===== src/rtl/ud_mod_counter.sv =====
// ud_mod_counter: loadable up/down modulo-MODULUS counter.
// Boundary steps either wrap (SATURATE=0) or hold (SATURATE=1). In both
// modes they raise a one-cycle cout/bout pulse. Out-of-range loads clamp
// to MODULUS-1 and set a sticky ld_err flag, which only reset or clr clears.
module ud_mod_counter #(
    parameter int WIDTH    = 3,
    parameter int MODULUS  = 8,
    parameter bit SATURATE = 1'b0
) (
    input  logic             clk,
    input  logic             a_rst,
    input  logic             clr,
    input  logic             ld,
    input  logic [WIDTH-1:0] Load,
    input  logic             en,
    input  logic             up_down,
    output logic [WIDTH-1:0] out,
    output logic             cout,
    output logic             bout,
    output logic             tc_hi,
    output logic             tc_lo,
    output logic             ld_err
);

    // All boundary arithmetic is one bit wider than the count. This lets
    // MODULUS == 2**WIDTH be represented and compared without truncation.
    localparam logic [WIDTH:0]   MOD_EXT = (WIDTH+1)'(MODULUS);
    localparam logic [WIDTH:0]   ONE_EXT = (WIDTH+1)'(1);
    localparam logic [WIDTH-1:0] MAX_VAL = WIDTH'(MODULUS - 1);

    typedef enum logic [2:0] {
        OP_IDLE,
        OP_CLR,
        OP_LOAD,
        OP_UP,
        OP_DOWN
    } op_e;

    op_e              op;
    logic [WIDTH-1:0] cnt_q,    cnt_d;
    logic             cout_q,   cout_d;
    logic             bout_q,   bout_d;
    logic             ld_err_q, ld_err_d;

    logic [WIDTH:0]   cnt_inc;
    logic [WIDTH:0]   cnt_dec;
    logic             at_max;
    logic             at_zero;
    logic             load_oor;

    // Widened step values and boundary detection.
    // at_max: the incremented value reaches MODULUS. For a full binary
    // range, this is exactly the natural carry out of the counter.
    // at_zero: the decrement borrows out of the counter width.
    assign cnt_inc  = {1'b0, cnt_q} + ONE_EXT;
    assign cnt_dec  = {1'b0, cnt_q} - ONE_EXT;
    assign at_max   = (cnt_inc == MOD_EXT);
    assign at_zero  = cnt_dec[WIDTH];
    assign load_oor = ({1'b0, Load} >= MOD_EXT);

    // Per-edge operation select. Priority is clr > ld > en. Reset is
    // applied separately, in the register process.
    always_comb begin
        op = OP_IDLE;
        if (clr) begin
            op = OP_CLR;
        end else if (ld) begin
            op = OP_LOAD;
        end else if (en) begin
            op = up_down ? OP_UP : OP_DOWN;
        end
    end

    // Next-state count, boundary pulses and sticky load error.
    always_comb begin
        cnt_d    = cnt_q;
        cout_d   = 1'b0;
        bout_d   = 1'b0;
        ld_err_d = ld_err_q;
        unique case (op)
            OP_CLR: begin
                cnt_d    = '0;
                ld_err_d = 1'b0;
            end
            OP_LOAD: begin
                if (load_oor) begin
                    cnt_d    = MAX_VAL;
                    ld_err_d = 1'b1;
                end else begin
                    cnt_d = Load;
                end
            end
            OP_UP: begin
                if (at_max) begin
                    cout_d = 1'b1;
                    if (!SATURATE) begin
                        cnt_d = '0;
                    end
                end else begin
                    cnt_d = cnt_inc[WIDTH-1:0];
                end
            end
            OP_DOWN: begin
                if (at_zero) begin
                    bout_d = 1'b1;
                    if (!SATURATE) begin
                        cnt_d = MAX_VAL;
                    end
                end else begin
                    cnt_d = cnt_dec[WIDTH-1:0];
                end
            end
            default: begin
                cnt_d = cnt_q;
            end
        endcase
    end

    // State register with synchronous active-high reset.
    // Reset drops any pulse that would otherwise be raised on this edge.
    always_ff @(posedge clk) begin
        if (a_rst) begin
            cnt_q    <= '0;
            cout_q   <= 1'b0;
            bout_q   <= 1'b0;
            ld_err_q <= 1'b0;
        end else begin
            cnt_q    <= cnt_d;
            cout_q   <= cout_d;
            bout_q   <= bout_d;
            ld_err_q <= ld_err_d;
        end
    end

    assign out    = cnt_q;
    assign cout   = cout_q;
    assign bout   = bout_q;
    assign ld_err = ld_err_q;
    assign tc_hi  = (cnt_q == MAX_VAL);
    assign tc_lo  = (cnt_q == '0);

endmodule


===== config.mk =====
export PLATFORM = asap7
export DESIGN_NAME = ud_mod_counter
export DESIGN_NICKNAME = d
export VERILOG_FILES = /design/src/rtl/ud_mod_counter.sv
export SDC_FILE = /design/constraint.sdc
export NUM_CORES = 1
export LEC_CHECK = 0
export CORE_AREA = 1 1 5.1 5.3
export CORNER = WC
export CTS_BUF_LIST = BUFx8_ASAP7_75t_R
export CTS_CLUSTER_DIAMETER = 40
export DETAILED_ROUTE_END_ITERATION = 8
export DIE_AREA = 0 0 6.1 6.3
export DONT_BUFFER_PORTS = 1
export PLACE_DENSITY = 0.51
export RECOVER_POWER = 25
export SLEW_MARGIN = 20
export SYNTH_ARGS = -nofsm -noshare
export SYNTH_HDL_FRONTEND = slang
export SYNTH_SLANG_ARGS = --single-unit

===== constraint.sdc =====
# times in ps, capacitances in fF
create_clock -name clk -period 430 [get_ports clk]
set_input_delay 21.5 -clock clk [delete_from_list [all_inputs] [get_ports clk]]
set_output_delay 21.5 -clock clk [all_outputs]
set_load 0.5 [all_outputs]

After elaboration in Yosys (flattened, before gate mapping)
Index checks and enable logic that the tools add are counted.
{"block": "totals", "elab_cells": 26, "regBits": 5, "in_bits": 9, "output_inout_bits": 8, "latchBits": 0, "memories": 0, "mem_bits_rw": 0, "mem_bits_ro": 0}
{"block": "op_classes", "div_mod_pow": 0, "n_addsub": 2, "n_reduce_logical": 4, "n_shift": 0, "n_mul": 0, "bitwise_logic": 2, "mux": 9, "order_cmp": 0, "n_eq_ne": 6}
{"cell": "$mux 3", "n": 6}
{"cell": "$pmux 3 s4", "n": 1}
{"cell": "$eq 3x2->1 const B", "n": 2}
{"cell": "$eq 3x3->1 const B", "n": 2}
{"cell": "$add 3x1->4 const B", "n": 1}
{"cell": "$eq 4x4->1 const B", "n": 1}
{"cell": "$reduce_bool 4->1", "n": 1}
{"cell": "$reduce_or 2->1", "n": 2}
{"cell": "$sub 3x1->4 const B", "n": 1}
{"cell": "$eq 3x1->1 const B", "n": 1}
{"cell": "$logic_not 3->1", "n": 1}
{"cell": "$mux 1", "n": 2}
{"cell": "$not 1->1", "n": 2}

Logic depth before layout (Yosys ltp)
Gate-level depths: netlist of run 1.
{"block": "depth", "depth_word": 7, "ltp_mapped": 6, "mapped_depth_nobuf": 4}

Worst setup path after synthesis of run 1
Ideal clock, no wire load.
{"block": "synth_timing", "path_kind": "reg2reg", "startpoint": "register cnt_q[0], in the netlist out[0]", "endpoint": "register cnt_q[2], in the netlist out[2]", "stages_incl_launch_ff": 6, "period_less_slack_ps": 299.1, "arrival_time_ps": 269.2, "slack_ps": 130.9, "setup_time_ps": 29.9, "path_buffers": 1, "path_cell_list": "DFFHQNx1 -> BUFx6f -> OA21x2 -> OR5x1 -> OA21x2 -> AOI221x1"}
{"block": "synth_between", "elab_chain_cells": 4, "word_cells_on_any_way": 6, "classes_between": "add/sub: 2; eq/ne: 1; mux: 3"}
{"item": "start, declared", "line": "40", "rtl": "logic [WIDTH-1:0] cnt_q, cnt_d;"}
{"item": "start signal, assigned", "line": "128", "rtl": "cnt_q <= cnt_d;"}
{"item": "$add 3x1->4", "line": "55", "rtl": "assign cnt_inc = {1'b0, cnt_q} + ONE_EXT;"}
{"item": "$eq 4x4->1", "line": "57", "rtl": "assign at_max = (cnt_inc == MOD_EXT);"}
{"item": "$mux 3", "line": "94", "rtl": "if (at_max) begin"}
{"item": "$pmux 3 s4 *", "line": "80", "rtl": "unique case (op)"}
Mark *: on every way between the ends. The rest lies on a longest branch, timed or not.
A chain may end at the register's enable or synchronous reset.

Worst setup path after layout of run 1
{"block": "layout_timing", "startpoint": "register cnt_q[1], in the netlist out[1]", "endpoint": "register cnt_q[2], in the netlist out[2]"}
The elaborated chain is that of the path after synthesis.

==> results of run 1 <==
## state kept, by name, summed over array words and instances, names as in the netlist
signal and count:
out 3, bout 1, cout 1
## worst reg2reg max path, stage delays in order (launching register included)
cell and delay [ps]:
DFFHQNx1 122, OA21x2 59, OR5x1 72, OA21x2 30, AOI221x1 23, BUFx2 35
## cell type report
cell class | instances | area (µm²) | share of cell area
Tap cell | 30 | 0.8748 | 0.1193
Clock inverter | 1 | 0.05832 | 0.007952
Multi-Input combinational cell | 25 | 3.120 | 0.4254
Tie cell | 1 | 0.04374 | 0.005964
Inverter | 12 | 0.5249 | 0.07157
Clock buffer | 3 | 0.5249 | 0.07157
Timing Repair Buffer | 10 | 0.7290 | 0.09940
Sequential cell | 5 | 1.458 | 0.1988
## Yosys cell counts
library cell / n / area [µm²]
INVx1: 12 / 0.5249
DFFHQNx1: 5 / 1.458
AO21x1: 3 / 0.2624
OA21x2: 3 / 0.3062
OR3x1: 3 / 0.2624
AND5x1: 2 / 0.2333
AOI221x1: 2 / 0.4082
BUFx4f: 2 / 0.2333
BUFx6f: 2 / 0.2916
XNOR2x1: 2 / 0.3499
AND2x2: 1 / 0.08748
AND3x1: 1 / 0.08748
AOI21x1: 1 / 0.1166
BUFx2: 1 / 0.07290
NAND2x1: 1 / 0.08748
NOR2x1: 1 / 0.08748
NOR2x2: 1 / 0.1458
NOR3x2: 1 / 0.2916
OR2x4: 1 / 0.1166
OR5x1: 1 / 0.1166
TIELOx1: 1 / 0.04374
XOR2x2: 1 / 0.1604
## stage by stage
stage	total power [mW]	worst slack [ps]	cell area [µm²]	hold slack, ps	cells
finish	0.04311	73.34	7.334	2.726	87
global route	0.04455	53.25	7.334	3.184	87
CTS	0.04315	71.18	7.334	2.693	87
detailed placement	0.01770	95.87	6.022	19.00	73
global placement	0.01772	96.08	6.022	18.80	73
floorplan	0.01872	130.9	5.745	18.03	48
## layout by cell type, fill, tap and decap left out
| cell | n |
|---|---|
| INVx1 | 12 |
| BUFx2 | 10 |
| DFFHQNx1 | 5 |
| AO21x1 | 3 |
| OR3x1 | 3 |
| OA21x2 | 3 |
| BUFx8 | 3 |
| AOI221x1 | 2 |
| AND5x1 | 2 |
| XNOR2x1 | 2 |
| AND3x1 | 1 |
| NOR3x2 | 1 |
| OR2x4 | 1 |
| AOI21x1 | 1 |
| NOR2x2 | 1 |
| OR5x1 | 1 |
| NOR2x1 | 1 |
| AND2x2 | 1 |
| XOR2x2 | 1 |
| NAND2x1 | 1 |
| TIELOx1 | 1 |
| INVx2 | 1 |
## routing by layer
metal / wire length (µm) / up-vias / part of all wire
M1: - / 165 / -
M2: 36 / 179 / 0.37
M3: 38 / 21 / 0.39
M4: 13 / 10 / 0.13
M5: 8 / 0 / 0.082
M6: 0 / 0 / 0
M7: 0 / - / 0
## kinds of logic after synthesis
kind of cell | synth area share
AOI/OAI and AO/OA | 0.1904
DFF | 0.2538
xor gates and xnor gates | 0.08883
buffers and inverters | 0.1954
and+or+nand+nor | 0.2640
other | 0.007614
## path summary, 6_finish.rpt
path	startpoint	cells after the start	to
worst max register to register	out[1]	5	out[2]
worst min-delay path	en	2	bout
worst min register to register	out[2]	2	out[2]
worst max-delay path	out[1]	5	out[2]
## power by group
group | switching (mW) | internal [mW]
Clock | 0.00549 | 0.0189
Combinational | 0.00245 | 0.00362
Sequential | 0.00114 | 0.0115
Total | 0.00908 | 0.0340
==> summary.md, run 1 <==
| Metric | Value |
|---|---|
| IO Pins | `17` |
| M2 Use GR | `0.07582` |
| Root Driver | `BUFx8` |
| Placer Congestion | `0.4641` |
| Largest net degree at the start of global routing | `8` |
| Reg-to-reg slack, setup | `73 ps` |
| Share of post-route cells with drive strength above 1 | `0.3860` |
| Worst Tran Pin Value | `132.8 ps` |
| Worst skew pair latency | `58 ps` |
| Peak VDD IR | `2.449 mV` |
| Core Rows | `15` |
| Crit path cell chain | `OA21x2 -> OR5x1 -> OA21x2 -> AOI221x1 -> BUFx2` |
| Setup crit start kind | `flop` |
| # resized after CTS | `0` |
| Routed WL per cell | `1.115 µm` |
| Final Max Tran Viols | `0` |
| CP bufs+invs | `1` |
| FF+latch count, synth | `5` |
| Post-CTS setup buffers | `0` |
| CTS Sinks | `5` |
| Filler Cell Count | `94` |
| Final wirelength | `97 µm` |
| Max-slew headroom | `0.5849` |
| Avg Inst Size Synth | `0.1197 µm²` |
| Setup crit end kind | `flop` |
| Final setup viols | `0` |
| Detail Placement HPWL | `77.20 µm` |
| M4 Use GR | `0.02294` |
| RSZ-0062 raised after global routing | `no` |
| Cts bufs inserted | `3` |
| Area grow syn2layout | `27.65%` |
| ANT nets after route | `0` |
| # hold bufs at CTS | `10` |
| Total grt overflow | `0` |
| Clk pin slew, worst setup/hold paths | `14 ps` |
| Max Cap Violations | `0` |
| Slowest CP cell | `DFFHQNx1` |
| GRT Total Usage | `0.03694` |
| Yosys warns | `1` |
| Drt pass-1 iters | `2` |
| Post-route DRC | `0` |
| Port Buffer Count | `0` |
| First DRT Iteration DRCs | `3` |
| LEAKAGE | `76.83 nW` |
| Routed vias | `375` |
| Max incr delay on CP | `122 ps` |
| Clk buf depth | `2` |
| Sequential cell area fraction in the yosys report | `0.2538` |
| Clock Skew | `0.8860 ps` |
| Worst Path Max Fanout | `7` |
| Busiest layer in global routing | `M2` |
| Final hold vios | `0` |
| H-tree levels | `1` |
| Cell mode on critical path | `OA21x2` |
| Core area | `16.40 µm²` |
| Kind of critical path | `flop to flop` |
| Vias in the first global route | `432` |
| Starting Density | `0.3503` |
| PwrDens | `5878 nW/µm²` |
| Syn nets | `57` |
| Worst hold path type | `input pin to flop` |
| Fin crit period | `356.7 ps` |
| Post-layout utilization of the core | `0.4471` |
| Die Y | `6.300 µm` |
| Mapped Area | `5.745 µm²` |
| Die X | `6.100 µm` |
| Final worst-path cycle share | `0.8294` |
| Antenna diode count | `0` |
| Die area | `38.43 µm²` |
| Worst Path Arrival | `399 ps` |
| Setup TNS | `0 ps` |
| CTS tree | `done` |
| F_max | `2804 MHz` |
| CP required | `472 ps` |
| CP delay by family, top | `flip-flops` |
| Library cells used by synthesis | `22` |
| Via-per-instance ratio | `4.310` |
| Gate Count Post-Synth | `48` |
| First-pass GRT wire length | `177 µm` |
| Status | `complete, no violations` |
| Final nets | `67` |
| Global Route M3 Usage | `0.05940` |
(Power assumes the default switching activity.)
==> run 2: changes to the inputs <==
--- a/config.mk
+++ b/config.mk
@@ -5,6 +5,7 @@
 export SDC_FILE = /design/constraint.sdc
 export NUM_CORES = 1
 export LEC_CHECK = 0
+export ABC_AREA = 1
 export CORE_AREA = 1 1 5.1 5.3
 export CORNER = WC
 export CTS_BUF_LIST = BUFx8_ASAP7_75t_R
@@ -12,7 +13,7 @@
 export DETAILED_ROUTE_END_ITERATION = 8
 export DIE_AREA = 0 0 6.1 6.3
 export DONT_BUFFER_PORTS = 1
-export PLACE_DENSITY = 0.51
+export PLACE_DENSITY = 0.53
 export RECOVER_POWER = 25
 export SLEW_MARGIN = 20
 export SYNTH_ARGS = -nofsm -noshare
==> constraint.sdc (replaced) <==
# times in ps, capacitances in fF
create_clock -name clk -period 340 [get_ports clk]
set_input_delay 17 -clock clk [delete_from_list [all_inputs] [get_ports clk]]
set_output_delay 17 -clock clk [all_outputs]
set_load 0.5 [all_outputs]
==> run 2 against run 1 <==
Non-clock buffer count shrank 4. Maximum frequency grew 23%. Combinational power grew 41%. Global-route usage shrank 0.42 points. Setup slack lost 24 ps. Sequential share of layout area shrank 0.91 points. Largest power group unchanged.
==> summary.md, run 2 <==
| Metric | Value |
|---|---|
| Placer Congestion | `0.4573` |
| CP bufs+invs | `1` |
| Vias in the first global route | `445` |
| H-tree levels | `1` |
| Routed vias | `401` |
| F_max | `3445 MHz` |
| Max incr delay on CP | `118 ps` |
| WHS | `5.587 ps` |
| LEAKAGE | `85.19 nW` |
| Peak VDD IR | `1.825 mV` |
| Max Cap Violations | `0` |
| Max-slew headroom | `0.6517` |
| RSZ-0062 raised after global routing | `no` |
| Final nets | `71` |
| M4 wire length | `8 µm` |
| Synth area leaders | `DFFHQNx1, AOI21x1, NOR2x2` |
| M2 WL | `27 µm` |
| Area share of the largest cell type after synthesis | `0.2415` |
| GRT Total Usage | `0.03272` |
| Gate Count Post-Synth | `53` |
| Clk buf depth | `2` |
| Final setup viols | `0` |
| Core Rows | `15` |
| Most common library cell in the layout ignoring fill and taps | `INVx1` |
| Die X | `6.100 µm` |
| Worst skew pair latency | `57 ps` |
| Cts bufs inserted | `3` |
| First-pass GRT wire length | `152 µm` |
| Setup TNS | `0 ps` |
| Setup crit end kind | `flop` |
| Worst Path Arrival | `344 ps` |
| Routed wire length on M3 | `43 µm` |
| Cell mode on critical path | `AOI21x1` |
| Library cells used by synthesis | `21` |
| Starting Density | `0.3680` |
| Antenna diode count | `0` |
| CP required | `394 ps` |
| PwrDens | `7024 nW/µm²` |
| Yosys top cell by area | `DFFHQNx1` |
| Worst hold path type | `input pin to flop` |
| Worst Tran Pin Value | `111.5 ps` |
| Total grt overflow | `0` |
| Largest register FFs | `3` |
| Worst Path Max Fanout | `6` |
| Final wirelength | `93 µm` |
| Area grow syn2layout | `27.30%` |
| Port Buffer Count | `0` |
| Setup crit start kind | `flop` |
| Synth cell count leaders | `INVx1, AOI21x1, DFFHQNx1, INVx2, NOR2x2` |
| Detail Placement HPWL | `81 µm` |
| Post-CTS setup buffers | `0` |
| Slowest CP cell | `DFFHQNx1` |
| ANT nets after route | `0` |
| Sequential cell area fraction in the yosys report | `0.2415` |
| Top FF cell, synth | `DFFHQNx1` |
| FF+latch count, synth | `5` |
| Fin crit period | `290.3 ps` |
| Top-count cell post-synth | `INVx1` |
| Kind of critical path | `flop to flop` |
| Final hold vios | `0` |
| Clk pin slew, worst setup/hold paths | `14 ps` |
| IO Pins | `17` |
| Crit path cell chain | `NOR2x2 -> XOR2x1 -> AOI21x1 -> AOI21x1 -> BUFx2` |
| Post-layout utilization of the core | `0.4684` |
| Root Driver | `BUFx8` |
| Syn nets | `62` |
| CP delay by family, top | `flip-flops` |
| Die area | `38.43 µm²` |
| Via-per-instance ratio | `4.407` |
| Avg Inst Size Synth | `0.1139 µm²` |
| Status | `complete, no violations` |
| Final worst-path cycle share | `0.8537` |
| Final Max Tran Viols | `0` |
| Die Y | `6.300 µm` |
| First DRT Iteration DRCs | `3` |
| Largest net degree at the start of global routing | `7` |
| CTS tree | `done` |
| Commonest non-fill, non-tap cells in the layout | `INVx1, AOI21x1, BUFx2` |
| Post-route DRC | `0` |
| Routed WL per cell | `1.022 µm` |
| Share of post-route cells with drive strength above 1 | `0.3770` |
| Mapped Area | `6.036 µm²` |
| Post-synth ARST share | `0` |
| Drt pass-1 iters | `2` |
| Core area | `16.40 µm²` |
| CTS Sinks | `5` |
| Clock Skew | `0.8641 ps` |
| Yosys warns | `1` |
-- run 2: final timing paths --
| kind | start | endpoint | slack (ps) | cells past startpoint |
|---|---|---|---|---|
| worst max-delay path | out[0] | out[2] | 50 | 5 |
| worst min-delay path | en | bout | 6 | 3 |
| worst max register to register | out[0] | out[2] | 50 | 5 |
| worst min register to register | out[2] | bout | 142 | 3 |
-- run 2: repair_timing --
item	CTS	global route
resized for setup	0	0
endpoints found under the hold margin	4	0
hold buffers	6	0
endpoints found under the setup margin	0	0
-- run 2: area by class of cell --
cell class	instances	area, µm²
fillers	93	8.719
multi-input cells	31	3.601
flip-flops and latches	5	1.458
well taps	30	0.8748
inverters	14	0.6998
clock buffers	3	0.5249
repair buffers	6	0.4374
clock inverters	1	0.04374
tie cells	1	0.04374
-- run 2: logic make-up after synthesis --
| kind of cell | Yosys count | synth area share |
|---|---|---|
| xor gates and xnor gates | 1 | 0.02899 |
| DFF | 5 | 0.2415 |
| and+or+nand+nor | 19 | 0.3647 |
| AOI/OAI and AO/OA | 11 | 0.2029 |
| buffers and inverters | 16 | 0.1546 |
| other | 1 | 0.007246 |
-- run 2: per-stage QoR --
step	worst slack, ps	std cells	instance area, µm²	power (mW)
final	49.73	91	7.684	0.05397
after global routing	38.77	91	7.684	0.05544
after CTS	48.61	91	7.698	0.05441
after detailed placement	71.24	81	6.692	0.02370
after global placement	71.94	81	6.692	0.02371
after floorplan	86.96	53	6.036	0.02360
-- run 2: tightest hold or removal path, delay by kind of cell --
family,cells,cell delay (ps)
AND/OR/NAND/NOR,3,64
-- run 2: power by group --
group / total, mW / switching, mW / internal, mW / leakage (nW)
clock: 0.0298 / 0.00606 / 0.0237 / 10.3
combinational: 0.00865 / 0.00487 / 0.00372 / 61.8
sequential: 0.0156 / 0.00100 / 0.0145 / 13.2
-- run 2: routing by layer --
metal,vias to the layer above,share of wire,track usage
M1,171,-,-
M2,190,0.29,0.04928
M3,25,0.46,0.06509
M4,15,0.086,0.01147
M5,0,0.14,0.03482
M6,0,0,0
M7,-,0,0
==> run 3: changes to the inputs <==
--- a/config.mk
+++ b/config.mk
@@ -6,15 +6,14 @@
 export NUM_CORES = 1
 export LEC_CHECK = 0
 export ABC_AREA = 1
-export CORE_AREA = 1 1 5.1 5.3
+export CORE_AREA = 1.2 1.2 5.3 5.5
 export CORNER = WC
 export CTS_BUF_LIST = BUFx8_ASAP7_75t_R
 export CTS_CLUSTER_DIAMETER = 40
 export DETAILED_ROUTE_END_ITERATION = 8
-export DIE_AREA = 0 0 6.1 6.3
+export DIE_AREA = 0 0 6.5 6.7
 export DONT_BUFFER_PORTS = 1
 export PLACE_DENSITY = 0.53
-export RECOVER_POWER = 25
 export SLEW_MARGIN = 20
 export SYNTH_ARGS = -nofsm -noshare
 export SYNTH_HDL_FRONTEND = slang
==> run 3 against run 2 <==
Die area rose by 13%. Sequential power barely moved. Utilization rose by 0.089 points. Maximum frequency fell by 0.32%. Routed wire length rose by 5.4%. Setup slack got worse by 0.94 ps. First-iteration DRC count fell by 33%. Global-route usage fell by 0.078 points. Non-clock buffer count did not move. Clock-buffer cell count did not move. Critical endpoint is now out[1]. Highest routed layer unchanged.
==> summary.md, run 3 (same netlist as run 2, synthesis figures left out) <==
| Metric | Value |
|---|---|
| Worst Tran Pin Value | `117.3 ps` |
| Final hold vios | `0` |
| Placer Congestion | `0.4578` |
| Final wirelength | `98 µm` |
| Largest register FFs | `3` |
| Area grow syn2layout | `27.54%` |
| Register share of total power | `0.288` |
| Total grt overflow | `0` |
| CP required | `381 ps` |
| Vias in the first global route | `465` |
| Internal | `41.97 µW` |
| Starting Density | `0.3680` |
| # resized after CTS | `0` |
| CTS Sinks | `5` |
| Filler Cell Count | `112` |
| Drt pass-1 iters | `2` |
| First DRT Iteration DRCs | `2` |
| Clk network pwr share | `0.552` |
| ANT nets after route | `0` |
| Clock Skew | `0.8911 ps` |
| Die X | `6.500 µm` |
| H-tree levels | `1` |
| Post-CTS setup buffers | `0` |
| Final Max Tran Viols | `0` |
| First-pass GRT wire length | `170 µm` |
| Detail Placement HPWL | `85.60 µm` |
| Most common library cell in the layout ignoring fill and taps | `INVx1` |
| GRT Total Usage | `0.03194` |
| Pre-CTS WS | `67.65 ps` |
| Slowest CP cell | `DFFHQNx1` |
| Max-slew headroom | `0.6336` |
| Net Sw Power | `12.11 µW` |
| FF/Latch Area | `1.458 µm²` |
| IO Pins | `17` |
| RSZ-0062 raised after global routing | `no` |
| WHS | `5.679 ps` |
| Final nets | `71` |
| Final setup viols | `0` |
| Worst Path Max Fanout | `6` |
| Die Y | `6.700 µm` |
| Worst hold path type | `input pin to flop` |
| CTS tree | `done` |
| Worst skew pair latency | `58 ps` |
| Setup crit end kind | `flop` |
| Total Power | `54.16 µW` |
| Sw frac | `0.2236` |
| Cts bufs inserted | `3` |
| Status | `complete, no violations` |
| Antenna diode count | `0` |
| Worst Path Arrival | `332 ps` |
| Routed WL per cell | `1.077 µm` |
| Clk pin slew, worst setup/hold paths | `14 ps` |
| Routed vias | `410` |
| Kind of critical path | `flop to flop` |
| Fin crit period | `291.2 ps` |
| Largest net degree at the start of global routing | `7` |
| Max Cap Violations | `0` |
| Area of the multi-input gates | `3.601 µm²` |
| Port Buffer Count | `0` |
| Core Rows | `15` |
| Setup TNS | `0 ps` |
| Cell mode on critical path | `AOI21x1` |
| Clk buf depth | `2` |
| Die area | `43.55 µm²` |
| Via-per-instance ratio | `4.505` |
| Max incr delay on CP | `121 ps` |
| Setup crit start kind | `flop` |
| Combinational share of power | `0.160` |
| Root Driver | `BUFx8` |
| Crit path cell chain | `AND2x2 -> NOR2x2 -> INVx1 -> AOI21x1 -> AOI21x1 -> BUFx2` |
| Peak VDD IR | `2.090 mV` |
| Core area | `16.40 µm²` |
| Post-route DRC | `0` |
| F_max | `3434 MHz` |
| Final WS setup | `48.79 ps` |
| PwrDens | `7036 nW/µm²` |
| Commonest non-fill, non-tap cells in the layout | `INVx1, AOI21x1, BUFx2` |
| Final worst-path cycle share | `0.8565` |
| CP bufs+invs | `2` |
| CP delay by family, top | `flip-flops` |
| Share of post-route cells with drive strength above 1 | `0.3934` |
| LEAKAGE | `85.92 nW` |
-- run 3: cell count changes in the layout (fill, tap and decap cells not counted) --
cell	delta
INVx1	-1
INVx2	+1
-- run 3: final cells by class --
cell class	count	share of cell area
well taps	30	0.1136
flip-flops and latches	5	0.1894
tie cells	1	0.005682
multi-input cells	31	0.4678
inverters	14	0.09280
clock inverters	1	0.005682
repair buffers	6	0.05682
clock buffers	3	0.06818
-- run 3: final timing paths --
check,startpoint,end,slack [ps],cells past startpoint
max,out[0],out[1],49,6
min,en,bout,6,3
max reg2reg,out[0],out[1],49,6
min reg2reg,out[2],out[2],132,3
-- run 3: worst register-to-register path, stage delays in order (launching register included) --
cell	delay, ps
DFFHQNx1	121
AND2x2	53
NOR2x2	18
INVx1	19
AOI21x1	17
AOI21x1	19
BUFx2	29
-- run 3: metrics by stage --
step,std cells,util,cell area [µm²]
after CTS,91,0.4693,7.698
after detailed placement,81,0.4080,6.692
after floorplan,53,-,6.036
after global routing,91,0.4693,7.698
after global placement,81,0.4080,6.692
final,91,0.4693,7.698
-- run 3: per-layer routing --
| layer | part of all wire | wire, µm | global-route usage | vias up |
|---|---|---|---|---|
| M5 | 0.16 | 16 | 0.03498 | 0 |
| M1 | - | - | - | 172 |
| M6 | 0 | 0 | 0 | 0 |
| M3 | 0.47 | 46 | 0.06631 | 20 |
| M2 | 0.29 | 28 | 0.04693 | 201 |
| M7 | 0 | 0 | 0 | - |
| M4 | 0.071 | 7 | 0.01067 | 17 |
-- run 3: what timing repair did --
item                                    4_1_cts  5_1_grt
hold endpoints to repair                      4        0
hold buffers                                  6        0
endpoints found under the setup margin        0        0
-- run 3: power by group through the flow --
stage          Combinational [mW]  Clock, mW  Sequential [mW]
3_3_place_gp              0.00775          0           0.0160
4_1_cts                   0.00881     0.0301           0.0156
3_5_place_dp              0.00776          0           0.0160
6_report                  0.00868     0.0299           0.0156
5_1_grt                   0.00932     0.0309           0.0157
2_1_floorplan             0.00808          0           0.0155
